## src/rtl/wl_row_sequencer.sv

```systemverilog
// Row sequencer for the word-line decoder: round-robin command arbitration between
// host and scan requesters, then PRE / ACT / SENSE stepping per row with registered outputs.
module wl_row_sequencer #(
    parameter int NUM_ROWS = 162,
    parameter int PRE_CYC  = 2,
    parameter int ACT_CYC  = 3
) (
    input  logic       CLK,
    input  logic       RST,
    input  logic       REQ0,
    input  logic [7:0] START0,
    input  logic [7:0] NROW0,
    input  logic       REQ1,
    input  logic [7:0] START1,
    input  logic [7:0] NROW1,
    output logic       GNT0,
    output logic       GNT1,
    input  logic       ABORT,
    output logic [7:0] ADD8,
    output logic       EN,
    output logic       STROBE,
    output logic       OWNER,
    output logic       BUSY,
    output logic       DONE,
    output logic       ERR,
    output logic       ABORTED,
    output logic [1:0] state_dbg
);
    typedef enum logic [1:0] {
        IDLE  = 2'd0,
        PRE   = 2'd1,
        ACT   = 2'd2,
        SENSE = 2'd3
    } state_t;

    localparam logic [7:0] PRE_LAST  = 8'(PRE_CYC - 1);
    localparam logic [7:0] ACT_LAST  = 8'(ACT_CYC - 1);
    localparam logic [7:0] ROW_LAST  = 8'(NUM_ROWS - 1);
    localparam logic [8:0] ROW_LIMIT = 9'(NUM_ROWS);

    state_t     state, state_nx;
    logic [7:0] cyc, cyc_nx;
    logic [7:0] rem, rem_nx;
    logic [7:0] add8_nx;
    logic       en_nx, strobe_nx, owner_nx, busy_nx, done_nx, err_nx, aborted_nx;
    logic       last_served, last_nx;
    logic       any_req, win, grant_ok, cmd_bad;
    logic [7:0] cmd_start, cmd_nrow;

    // Handshake: REQx is a level held by the requester until GNTx; START/NROW must be
    // stable while REQx is high and are captured on the clock edge that ends the GNTx cycle.
    // No grant is issued in the DONE cycle, so a new burst never overlaps completion.
    always_comb begin
        any_req   = REQ0 | REQ1;
        win       = (REQ0 && REQ1) ? ~last_served : REQ1;
        grant_ok  = (state == IDLE) && !DONE && !RST && any_req;
        GNT0      = grant_ok && !win;
        GNT1      = grant_ok && win;
        cmd_start = win ? START1 : START0;
        cmd_nrow  = win ? NROW1 : NROW0;
        cmd_bad   = (cmd_nrow == 8'd0) || ({1'b0, cmd_start} >= ROW_LIMIT);
    end

    always_comb begin
        state_nx   = state;
        cyc_nx     = cyc;
        rem_nx     = rem;
        add8_nx    = ADD8;
        owner_nx   = OWNER;
        busy_nx    = BUSY;
        last_nx    = last_served;
        en_nx      = 1'b0;
        strobe_nx  = 1'b0;
        done_nx    = 1'b0;
        err_nx     = 1'b0;
        aborted_nx = 1'b0;

        case (state)
            IDLE: begin
                if (grant_ok) begin
                    last_nx  = win;
                    owner_nx = win;
                    if (cmd_bad) begin
                        err_nx = 1'b1;
                    end else begin
                        add8_nx  = cmd_start;
                        rem_nx   = cmd_nrow;
                        cyc_nx   = 8'd0;
                        busy_nx  = 1'b1;
                        state_nx = PRE;
                    end
                end
            end
            PRE: begin
                if (cyc == PRE_LAST) begin
                    cyc_nx   = 8'd0;
                    en_nx    = 1'b1;
                    state_nx = ACT;
                end else begin
                    cyc_nx = cyc + 8'd1;
                end
            end
            ACT: begin
                en_nx = 1'b1;
                if (cyc == ACT_LAST) begin
                    cyc_nx    = 8'd0;
                    en_nx     = 1'b0;
                    strobe_nx = 1'b1;
                    state_nx  = SENSE;
                end else begin
                    cyc_nx = cyc + 8'd1;
                end
            end
            SENSE: begin
                rem_nx = rem - 8'd1;
                if (rem == 8'd1) begin
                    done_nx  = 1'b1;
                    busy_nx  = 1'b0;
                    state_nx = IDLE;
                end else begin
                    add8_nx  = (ADD8 == ROW_LAST) ? 8'd0 : ADD8 + 8'd1;
                    state_nx = PRE;
                end
            end
            default: state_nx = IDLE;
        endcase

        // Abort wins over everything, including a final SENSE; the address is left alone.
        if (ABORT && (state != IDLE)) begin
            state_nx   = IDLE;
            add8_nx    = ADD8;
            en_nx      = 1'b0;
            strobe_nx  = 1'b0;
            busy_nx    = 1'b0;
            done_nx    = 1'b1;
            aborted_nx = 1'b1;
        end
    end

    always_ff @(posedge CLK) begin
        if (RST) begin
            state       <= IDLE;
            cyc         <= 8'd0;
            rem         <= 8'd0;
            ADD8        <= 8'd0;
            EN          <= 1'b0;
            STROBE      <= 1'b0;
            OWNER       <= 1'b0;
            BUSY        <= 1'b0;
            DONE        <= 1'b0;
            ERR         <= 1'b0;
            ABORTED     <= 1'b0;
            last_served <= 1'b1;
        end else begin
            state       <= state_nx;
            cyc         <= cyc_nx;
            rem         <= rem_nx;
            ADD8        <= add8_nx;
            EN          <= en_nx;
            STROBE      <= strobe_nx;
            OWNER       <= owner_nx;
            BUSY        <= busy_nx;
            DONE        <= done_nx;
            ERR         <= err_nx;
            ABORTED     <= aborted_nx;
            last_served <= last_nx;
        end
    end

    assign state_dbg = state;

endmodule

```

## config.mk

```make
export PLATFORM = ihp-sg13g2
export DESIGN_NAME = wl_row_sequencer
export DESIGN_NICKNAME = d
export VERILOG_FILES = /design/src/rtl/wl_row_sequencer.sv
export SDC_FILE = /design/constraint.sdc
export NUM_CORES = 1
export LEC_CHECK = 0
export ABC_AREA = 1
export BUFFER_PORTS_ARGS = -buffer_cell sg13g2_buf_4
export CAP_MARGIN = 25
export CORE_MARGIN = 35
export CORE_UTILIZATION = 39
export DETAILED_ROUTE_END_ITERATION = 10
export PLACE_DENSITY = 0.57
export SYNTH_ARGS = -nofsm -noshare
export SYNTH_HDL_FRONTEND = slang
export SYNTH_SLANG_ARGS = --single-unit
```

## constraint.sdc

```tcl
create_clock -name CLK -period 3.9 [get_ports CLK]
set_input_delay 0 -clock CLK [delete_from_list [all_inputs] [get_ports CLK]]
set_output_delay 0 -clock CLK [all_outputs]
set_load 0.01 [all_outputs]
```

## ihp-sg13g2_excerpts/config.mk

```make
# From ihp-sg13g2/config.mk (excerpt)
# A value set with ?= is a default, which the design's own settings replace.
export DONT_USE_CELLS += \
sg13g2_lgcp_1 \
sg13g2_sighold \
sg13g2_slgcp_1 \
sg13g2_dfrbp_2
export IO_PLACER_V ?= Metal2
export IO_PLACER_H ?= Metal3
export CORE_MARGIN ?= 17.5
export PLACE_DENSITY ?= 0.65
export MIN_ROUTING_LAYER    ?= Metal2
export MAX_ROUTING_LAYER    ?= Metal5
```

## ihp-sg13g2_excerpts/tech.lef

```lef
# From ihp-sg13g2/lef/sg13g2_tech.lef (excerpt)
LAYER Metal1
  TYPE ROUTING ;
  DIRECTION HORIZONTAL ;
  PITCH 0.42 ;
  WIDTH 0.16 ;
END Metal1
LAYER Metal2
  TYPE ROUTING ;
  DIRECTION VERTICAL ;
  PITCH 0.48 ;
  WIDTH 0.20 ;
END Metal2
LAYER Metal3
  TYPE ROUTING ;
  DIRECTION HORIZONTAL ;
  PITCH 0.42 ;
  WIDTH 0.20 ;
END Metal3
LAYER Metal4
  TYPE ROUTING ;
  DIRECTION VERTICAL ;
  PITCH 0.48 ;
  WIDTH 0.20 ;
END Metal4
LAYER Metal5
  TYPE ROUTING ;
  DIRECTION HORIZONTAL ;
  PITCH 0.42 ;
  WIDTH 0.20 ;
END Metal5
# From ihp-sg13g2/lef/sg13g2_stdcell.lef (excerpt)
SITE CoreSite
  CLASS CORE ;
  SIZE 0.48 BY 3.78 ;
END CoreSite
```

## ihp-sg13g2_excerpts/setRC.tcl

```tcl
# From ihp-sg13g2/setRC.tcl (excerpt)
# kohm/um and pF/um, for estimates until the routed wires are extracted.
set_layer_rc -layer Metal2 -resistance 2.53519E-03 -capacitance 1.69121E-04
set_layer_rc -layer Metal3 -resistance 1.54329E-03 -capacitance 1.82832E-04
set_layer_rc -layer Metal4 -resistance 6.31424E-04 -capacitance 1.66454E-04
set_layer_rc -layer Metal5 -resistance 6.84051E-04 -capacitance 8.57431E-05
set_wire_rc -signal -resistance 2.07259E-03 -capacitance 1.73072E-04
set_wire_rc -clock -resistance 2.48603E-03 -capacitance 1.44812E-04
```

## ihp-sg13g2_excerpts/cells.lib

```liberty
/* An excerpt, not the whole library; the values are those that the flow read. Cells: for some kinds
   of gate, the type with the most total area after synthesis. Some cells of the worst setup path
   after synthesis are included. Delay tables are given for some arcs of that path, cut to the rows
   and columns near its slews and loads. Other cells, attributes and tables are omitted. */
/* ihp-sg13g2/lib/sg13g2_stdcell_typ_1p20V_25C.lib */
library (sg13g2_stdcell_typ_1p20V_25C) {
  delay_model : table_lookup;
  capacitive_load_unit (1,pf);
  leakage_power_unit : "1pW";
  time_unit : "1ns";
  voltage_unit : "1V";
  input_threshold_pct_fall : 50;
  input_threshold_pct_rise : 50;
  nom_temperature : 25;
  nom_voltage : 1.2;
  output_threshold_pct_fall : 50;
  output_threshold_pct_rise : 50;
  slew_lower_threshold_pct_fall : 20;
  slew_lower_threshold_pct_rise : 20;
  slew_upper_threshold_pct_fall : 80;
  slew_upper_threshold_pct_rise : 80;
  operating_conditions (sg13g2_stdcell_typ_1p20V_25C) {
    process : 1;
    temperature : 25;
    voltage : 1.2;
  }
  lu_table_template (TIMING_DELAY_7x7ds1) {
    variable_1 : input_net_transition;
    variable_2 : total_output_net_capacitance;
  }
  cell (sg13g2_a21oi_1) {
    area : 9.072;
    cell_leakage_power : 114.477;
    pin (Y) {
      direction : "output";
      function : "!((A1*A2)+B1)";
    }
    pin (A1) {
      direction : "input";
      capacitance : 0.00301392;
      rise_capacitance : 0.00298592;
      fall_capacitance : 0.00304192;
    }
    pin (A2) {
      direction : "input";
      capacitance : 0.00304949;
      rise_capacitance : 0.00309582;
      fall_capacitance : 0.00300316;
    }
    pin (B1) {
      direction : "input";
      capacitance : 0.00287829;
      rise_capacitance : 0.0029488;
      fall_capacitance : 0.00280779;
    }
  }
  cell (sg13g2_buf_16) {
    area : 45.36;
    pin (X) {
      direction : "output";
      function : "A";
      timing () {
        related_pin : "A";
        timing_sense : positive_unate;
        timing_type : combinational;
        cell_fall (TIMING_DELAY_7x7ds1) {
          index_1 ("0.0186, 0.0966");
          index_2 ("0.001, 0.3744");
          values ( \
            "0.0631229, 0.12956", \
            "0.100157, 0.167888" \
          );
        }
      }
    }
    pin (A) {
      direction : "input";
      capacitance : 0.0170499;
      rise_capacitance : 0.0173358;
      fall_capacitance : 0.016764;
    }
  }
  cell (sg13g2_buf_8) {
    area : 23.5872;
    pin (X) {
      direction : "output";
      function : "A";
      timing () {
        related_pin : "A";
        timing_sense : positive_unate;
        timing_type : combinational;
        cell_fall (TIMING_DELAY_7x7ds1) {
          index_1 ("0.0186, 0.0966, 0.174");
          index_2 ("0.001, 0.1872, 0.312");
          values ( \
            "0.0630408, 0.128584, 0.164302", \
            "0.100198, 0.166951, 0.202729", \
            "0.124937, 0.193854, 0.229647" \
          );
        }
      }
    }
    pin (A) {
      direction : "input";
      capacitance : 0.00856578;
      rise_capacitance : 0.00870885;
      fall_capacitance : 0.00842272;
    }
  }
  cell (sg13g2_dfrbpq_1) {
    area : 48.9888;
    cell_leakage_power : 510.516;
    pin (Q) {
      direction : "output";
      function : "IQ";
      timing () {
        related_pin : "CLK";
        timing_sense : non_unate;
        timing_type : rising_edge;
        cell_fall (TIMING_DELAY_7x7ds1) {
          index_1 ("0.0186, 0.0966");
          index_2 ("0.001, 0.0234, 0.039");
          values ( \
            "0.154285, 0.209118, 0.243731", \
            "0.191894, 0.246853, 0.281603" \
          );
        }
      }
    }
    pin (CLK) {
      direction : "input";
      capacitance : 0.00276968;
      rise_capacitance : 0.00296935;
      fall_capacitance : 0.00253673;
    }
    pin (D) {
      direction : "input";
      capacitance : 0.00141962;
      rise_capacitance : 0.00140953;
      fall_capacitance : 0.00142972;
    }
    pin (RESET_B) {
      direction : "input";
      capacitance : 0.00508666;
      rise_capacitance : 0.00509659;
      fall_capacitance : 0.00507838;
    }
    ff (IQ,IQN) {
      clear : "RESET_B'";
      clocked_on : "CLK";
      next_state : "D";
    }
  }
  cell (sg13g2_nand2_1) {
    area : 7.2576;
    cell_leakage_power : 81.2456;
    pin (Y) {
      direction : "output";
      function : "!(A*B)";
    }
    pin (A) {
      direction : "input";
      capacitance : 0.00288593;
      rise_capacitance : 0.00292764;
      fall_capacitance : 0.00284422;
    }
    pin (B) {
      direction : "input";
      capacitance : 0.00297812;
      rise_capacitance : 0.00309603;
      fall_capacitance : 0.0028602;
    }
  }
  cell (sg13g2_nand2_2) {
    area : 10.8864;
    pin (Y) {
      direction : "output";
      function : "!(A*B)";
      timing () {
        related_pin : "A";
        timing_sense : negative_unate;
        timing_type : combinational;
        cell_rise (TIMING_DELAY_7x7ds1) {
          index_1 ("0.0186, 0.0966");
          index_2 ("0.001, 0.0468");
          values ( \
            "0.0204448, 0.0866931", \
            "0.0389719, 0.129352" \
          );
        }
      }
    }
    pin (A) {
      direction : "input";
      capacitance : 0.00559162;
      rise_capacitance : 0.00568422;
      fall_capacitance : 0.00549903;
    }
    pin (B) {
      direction : "input";
      capacitance : 0.00571313;
      rise_capacitance : 0.00595231;
      fall_capacitance : 0.00547395;
    }
  }
  cell (sg13g2_nor2_1) {
    area : 7.2576;
    pin (Y) {
      direction : "output";
      function : "!(A+B)";
      timing () {
        related_pin : "B";
        timing_sense : negative_unate;
        timing_type : combinational;
        cell_fall (TIMING_DELAY_7x7ds1) {
          index_1 ("0.0186, 0.0966");
          index_2 ("0.001, 0.0234, 0.039");
          values ( \
            "0.0219387, 0.0737406, 0.108211", \
            "0.0431965, 0.119781, 0.157191" \
          );
        }
      }
    }
    pin (A) {
      direction : "input";
      capacitance : 0.00304068;
      rise_capacitance : 0.00301218;
      fall_capacitance : 0.00306918;
    }
    pin (B) {
      direction : "input";
      capacitance : 0.00291906;
      rise_capacitance : 0.00299277;
      fall_capacitance : 0.00284534;
    }
  }
  cell (sg13g2_nor3_2) {
    area : 16.3296;
    pin (Y) {
      direction : "output";
      function : "!(A+B+C)";
      timing () {
        related_pin : "C";
        timing_sense : negative_unate;
        timing_type : combinational;
        cell_rise (TIMING_DELAY_7x7ds1) {
          index_1 ("0.0186, 0.0966");
          index_2 ("0.001, 0.0468");
          values ( \
            "0.0462979, 0.253526", \
            "0.0695274, 0.282839" \
          );
        }
      }
    }
    pin (A) {
      direction : "input";
      capacitance : 0.00575969;
      rise_capacitance : 0.00569391;
      fall_capacitance : 0.00582547;
    }
    pin (B) {
      direction : "input";
      capacitance : 0.0057518;
      rise_capacitance : 0.00575015;
      fall_capacitance : 0.00575344;
    }
    pin (C) {
      direction : "input";
      capacitance : 0.00557185;
      rise_capacitance : 0.00574315;
      fall_capacitance : 0.00540054;
    }
  }
  cell (sg13g2_o21ai_1) {
    area : 9.072;
    pin (Y) {
      direction : "output";
      function : "!((A1+A2)*B1)";
      timing () {
        related_pin : "A2";
        timing_sense : negative_unate;
        timing_type : combinational;
        cell_rise (TIMING_DELAY_7x7ds1) {
          index_1 ("0.0186, 0.0966");
          index_2 ("0.001, 0.0234, 0.039");
          values ( \
            "0.0584838, 0.216364, 0.323736", \
            "0.0878974, 0.251992, 0.359716" \
          );
        }
      }
    }
    pin (A1) {
      direction : "input";
      capacitance : 0.00337155;
      rise_capacitance : 0.00346418;
      fall_capacitance : 0.00327892;
    }
    pin (A2) {
      direction : "input";
      capacitance : 0.0033406;
      rise_capacitance : 0.00352754;
      fall_capacitance : 0.00315366;
    }
    pin (B1) {
      direction : "input";
      capacitance : 0.00320963;
      rise_capacitance : 0.00329962;
      fall_capacitance : 0.00311964;
    }
  }
}
```

; Word level (Yosys, flattened, before mapping)
; Cells that the tools add are included.
[classes]
add_sub_neg = 3
n_lt_le_gt_ge = 1
eq_ne = 13
mux = 35
n_bitwise = 6
reduce_logical = 25
[op_table]
columns = op, count
row1 = $mux W8, 12
row2 = $pmux W8 S2, 2
row3 = $pmux W8 S3, 1
row4 = $add A8 B1 Y8 const B, 2
row5 = $eq A8 B1 Y1 const B, 2
row6 = $mux W1, 13
row7 = $ne A2 B2 Y1 const B, 6
row8 = $eq A8 B2 Y1 const B, 1
row9 = $eq A8 B8 Y1 const B, 1
row10 = $ge A8 B8 Y1 const B, 1
row11 = $logic_not A8 Y1, 1
row12 = $mux W2, 4
row13 = $pmux W2 S4, 1
row14 = $reduce_and A4 Y1, 2
row15 = $sub A8 B1 Y8 const B, 1
row16 = $logic_and A1 B1 Y1, 7
row17 = $reduce_and A3 Y1, 2
row18 = $reduce_or A3 Y1, 2
row19 = $not A1 Y1, 5
row20 = $reduce_and A5 Y1, 1
row21 = $eq A2 B2 Y1 const B, 2
row22 = $pmux W1 S2, 2
row23 = $reduce_bool A2 Y1, 2
row24 = $logic_not A1 Y1, 3
row25 = other kinds (7), 7
[word_totals]
register_bits = 34
in_bits = 37
out_inout_bits = 19
wordCells = 95

; Longest topological paths before layout
[depth]
depth_word = 8
depth_mapped = 17

; Worst setup path before layout
; No wires, ideal clock.
[synth_path]
kind = register -> register
start = reg last_served
end = reg rem[6]
t_arrival_ns = 1.211
path_slack_ns = 2.565
path_stages_with_launch = 15
synth_period_minus_slack_ns = 1.335
cell_sequence = dfrbpq_1 > nand2_2 > nand2_2 > buf_8 > buf_16 > o21ai_1 > nand2_1 > nor3_2 > nand2_2 > nand3_1 > nand2_2 > buf_8 > buf_16 > o21ai_1 > nor2_1
[synth_via]
elab_chain_cells = 7
[synth_lines]
columns = element, line_no
row1 = "start, declared", 46  ; logic last_served, last_nx;
row2 = "start signal, assigned", 166  ; last_served <= last_nx;
row3 = $not A1 Y1 (*), 55  ; win = (REQ0 && REQ1) ? ~last_served : REQ1;
row4 = $mux W1 (*), 55
row5 = "$mux W8, on equally long branches", "59, 60"
row6 = $ge A8 B8 Y1 / $logic_not A8 Y1 (equally long branches), 61  ; cmd_bad = (cmd_nrow == 8'd0) || ({1'b0, cmd_start} >= ROW_LIMIT);
row7 = $logic_or A1 B1 Y1, 61
row8 = $ne A2 B2 Y1 (no source line), n/a
row9 = $reduce_and A3 Y1 (no source line), n/a
row10 = "end signal, assigned", 157  ; rem <= rem_nx;
row11 = "end, declared", 43  ; logic [7:0] rem, rem_nx;
; Every way passes the cells marked *; elsewhere a longest branch is shown, timed or not. The select of a mux whose other input is x is not followed.
; A chain may end at the register's enable or synchronous reset.

; Worst setup path in the final report
; Same ends and word-level chain as after synthesis.

; Use of the excerpt's cells after synthesis
[synth_cells_by_type]
columns = cell, count, area_um2
row1 = dfrbpq_1, 34, 1665.6
row2 = nand2_1, 61, 442.7
row3 = a21oi_1, 37, 335.7
row4 = nor2_1, 41, 297.6
row5 = o21ai_1, 28, 254.0
row6 = buf_8, 4, 94.3
row7 = buf_16, 2, 90.7
row8 = nand2_2, 6, 65.3
row9 = nor3_2, 2, 32.7
row10 = other types (15), 111, 919.8
row11 = all cells, 326, 4198.4

; Worst setup path after synthesis, arc by arc
; No wires, ideal clock.
[synth_launch]
kind = register -> register
launch_clk_at_ns = 0.0000
[synth_arcs]
columns = cell, pins, edge_in_out, in_slew_ns, load_cap_pF, cell_delay_ns, t_out_ns
row1 = dfrbpq_1, CLK->Q, rise->fall, 0.0000, 0.0085, 0.1638, 0.1638
row2 = nand2_2, A->Y, fall->rise, 0.0361, 0.0174, 0.0502, 0.2140
row3 = nand2_2, A->Y, rise->fall, 0.0477, 0.0084, 0.0531, 0.2671
row4 = buf_8, A->X, fall->fall, 0.0424, 0.0503, 0.0918, 0.3589
row5 = buf_16, A->X, fall->fall, 0.0349, 0.0298, 0.0760, 0.4349
row6 = o21ai_1, A2->Y, fall->rise, 0.0221, 0.0060, 0.0952, 0.5301
row7 = nand2_1, B->Y, rise->fall, 0.0958, 0.0054, 0.0801, 0.6102
row8 = nor3_2, C->Y, fall->rise, 0.0559, 0.0060, 0.0801, 0.6904
row9 = nand2_2, B->Y, rise->fall, 0.0790, 0.0087, 0.0705, 0.7609
row10 = nand3_1, C->Y, fall->rise, 0.0483, 0.0149, 0.0862, 0.8470
row11 = nand2_2, A->Y, rise->fall, 0.0839, 0.0139, 0.0785, 0.9255
row12 = buf_8, A->X, fall->fall, 0.0633, 0.0436, 0.0995, 1.0250
row13 = buf_16, A->X, fall->fall, 0.0331, 0.0306, 0.0753, 1.1003
row14 = o21ai_1, A2->Y, fall->rise, 0.0222, 0.0030, 0.0739, 1.1742
row15 = nor2_1, B->Y, rise->fall, 0.0686, 0.0014, 0.0369, 1.2110
[synth_capture]
t_arrival_ns = 1.2110
required_ns = 3.7764
path_slack_ns = 2.5653

==> summary.txt <==
Dpl hpwl - 8.277 mm
Number of cell rows - 26
Startpoint types - register
Via Count - 2255
Switching power - 0.3449 mW
Core Region - 10190 sq um
Ant diodes - 0
Total CTS buffers - 9
Pleak - 324.5 nW
Die Wd - 173.8 microns
DRC - 0
Total Routing Usage GR - 4.520%
Final period util - 52.59%
Worst min path class - input port to register
WL/cell - 22.65 microns
Yosys top cell area share - 39.67%
Max-fanout violation count - 0
Post-CTS setup buffers - 0
Reg2reg path depth - 16
Clk root buf - buf_4
Register area share after synthesis - 39.67%
WP data arrival - 2160 ps
Final Critical Period - 2051 ps
Commonest non-fill, non-tap cell in the layout - buf_4
Initial Utilization - 41.20%
Most frequent cells in the layout - 64 x buf_4, 61 x nand2_1, 48 x inv_1, 41 x nor2_1, 37 x a21oi_1
N_taps - 0
VDD IR max - 4308 uV
Sw Ratio - 29.79%
Flip-flop and latch count after synthesis - 34
RSZ-0062 raised after global routing - no
Status - completed
Final Setup Violations - 0
Reg2reg setup slack - 1850 ps
Cts hold-fix bufs - 1
Share of cells above drive strength 1 - 16.67%
DR vias/cell - 5.220
MaxCap Viol Count - 0
GRT overflow - 0
Metal4 WL post-DR - 97 microns
Critical path fanouts, max - 8
Chip height - 173.8 microns
Max_slew headroom - 91.21%
Int Power - 0.8127 mW
CP required - 4010 ps
Clk pin slew, worst setup/hold paths - 40 ps
Mapped Cells - 326
Routed Antenna Nets - 0
First-pass GRT wire length - 15.34 mm
Crit path kind - register to register
DR pass1 iterations - 4
Fillers - 653
Iteration-0 DRC Markers - 88
Area delta synth->final - 25.97%
Final Hold Fails - 0
CP Capture Type - register
FF-to-FF Start - last_served
Crit path from - last_served
Area of the multi-input gates - 2076 sq um
Slew Limit Fails - 0
Num Clock Sinks - 34
Buffers on Ports - 55
Hold path cells - 4
Synth cell types - 24
R2r endpoint - rem[6]
Die footprint - 30190 sq um
H-tree depth - 3
Hold_sp - ABORT
TritonCTS clock tree - built
Number of global-route vias before repair - 2390
Drt total wl - 9.786 mm
Post-CTS sizing - 0
Layout Nets - 465
Fmax - 0.4876 GHz
Area leader, netlist - dfrbpq_1
CTS max path bufs - 2
Mapped Area - 4199 sq um
Metal3 WL - 4.035 mm
Min Hold Slack - 40.13 ps
GP Congestion - 0.5229
Reg area - 1666 sq um
I/O pins - 56
Setup Skew - 5.814 ps
Avg Inst Size Synth - 12.88 sq um
Total Neg Setup Slack - 0 ps
Synth top area cells - dfrbpq_1 40%, nand2_1 11%, a21oi_1 8.0%, nor2_1 7.1%, o21ai_1 6.1%
Hold Crit Endpoint - ABORTED
Combinational power share - 31.7%
Initial antenna violation count - 0
Clock share of power - 15.3%
Worst-skew pair later-pin latency - 230 ps
Slew @ Worst Pin - 220.4 ps
Syn. warnings - 1
Power Density - 218.9 nW/um^2
Routed Metal2 length - 5.653 mm
Largest net degree at the start of global routing - 9
Reg power frac - 53.0%
## state kept, by name, indices dropped and copies added, names as in the netlist, 2 cells and up
register / count
cyc: 8
state_dbg: 2
rem: 8
ADD8: 8
## stage by stage
step,instance area (sq um),power [mW],worst slack [ps],cells,utilization [%]
4_1_cts,5289,1.171,1843,432,51.91
3_3_place_gp,5109,0.9903,1987,416,50.14
3_5_place_dp,5109,0.9898,1865,416,50.14
2_1_floorplan,4438,0.8711,2565,359,-
6_report,5289,1.158,1849,432,51.91
5_1_grt,5289,1.240,1608,432,51.91
## power by group through the flow
stage	combinational, mW	sequential [mW]	clock [mW]
after CTS	0.373	0.613	0.184
final	0.367	0.613	0.178
after floorplan	0.257	0.614	0
after global placement	0.371	0.620	0
after detailed placement	0.371	0.619	0
after global routing	0.421	0.621	0.198
## cell usage after synthesis (all sizes together)
library cell / count
a21o: 1
a22oi: 3
xor2: 1
nand3: 16
o21ai: 28
nand4: 3
nand2b: 11
nor4: 2
buf: 11
inv: 42
xnor2: 5
dfrbpq: 34
tiehi: 1
mux2: 2
nand2: 67
nor2b: 8
and3: 2
a21oi: 37
nor3: 11
nor2: 41
## final cells by class
type / count / area share (%)
Timing Repair Buffer: 69 / 17.19
Clock inverter: 6 / 0.6175
Tie cell: 34 / 4.666
Multi-Input combinational cell: 238 / 39.25
Inverter: 42 / 4.322
Sequential cell: 34 / 31.49
Clock buffer: 9 / 2.470
## logic make-up after synthesis
kind of cell / synth area share [%]
simple gates: 31.38
compound gates: 15.12
buf+inv: 10.72
flops: 39.67
xor+xnor: 2.074
mux: 0.8643
other cells: 0.1729
## worst max-delay path, stage by stage, from the launching register on
cell and delay (ps):
dfrbpq_1 200, nand2_2 80, nand2_2 90, buf_1 180, buf_1 190, nand2b_1 90
o21ai_1 60, nand2_1 90, nor3_2 110, nand2_2 80, nand3_1 120, nand2_2 140
buf_1 160, buf_1 170, nand2_1 60, o21ai_1 50, nor2_1 50
## worst max-delay path by stage
stage,endpoint,slack (ps),cells past startpoint
2_1_floorplan,rem[6],2570,14
3_3_place_gp,rem[5],1990,15
3_5_place_dp,rem[6],1860,15
4_1_cts,rem[6],1840,15
5_1_grt,rem[6],1610,16
6_report,rem[6],1850,16
## routing by layer
| layer | share of wire (%) | vias to the layer above | GRT usage (%) |
|---|---|---|---|
| Metal1 | - | 1251 | - |
| Metal4 | 0.99 | 0 | 0 |
| Metal2 | 58 | 975 | 11.74 |
| Metal5 | 0 | - | 0 |
| Metal3 | 41 | 29 | 6.857 |
Power figures use the tool's default switching activity.
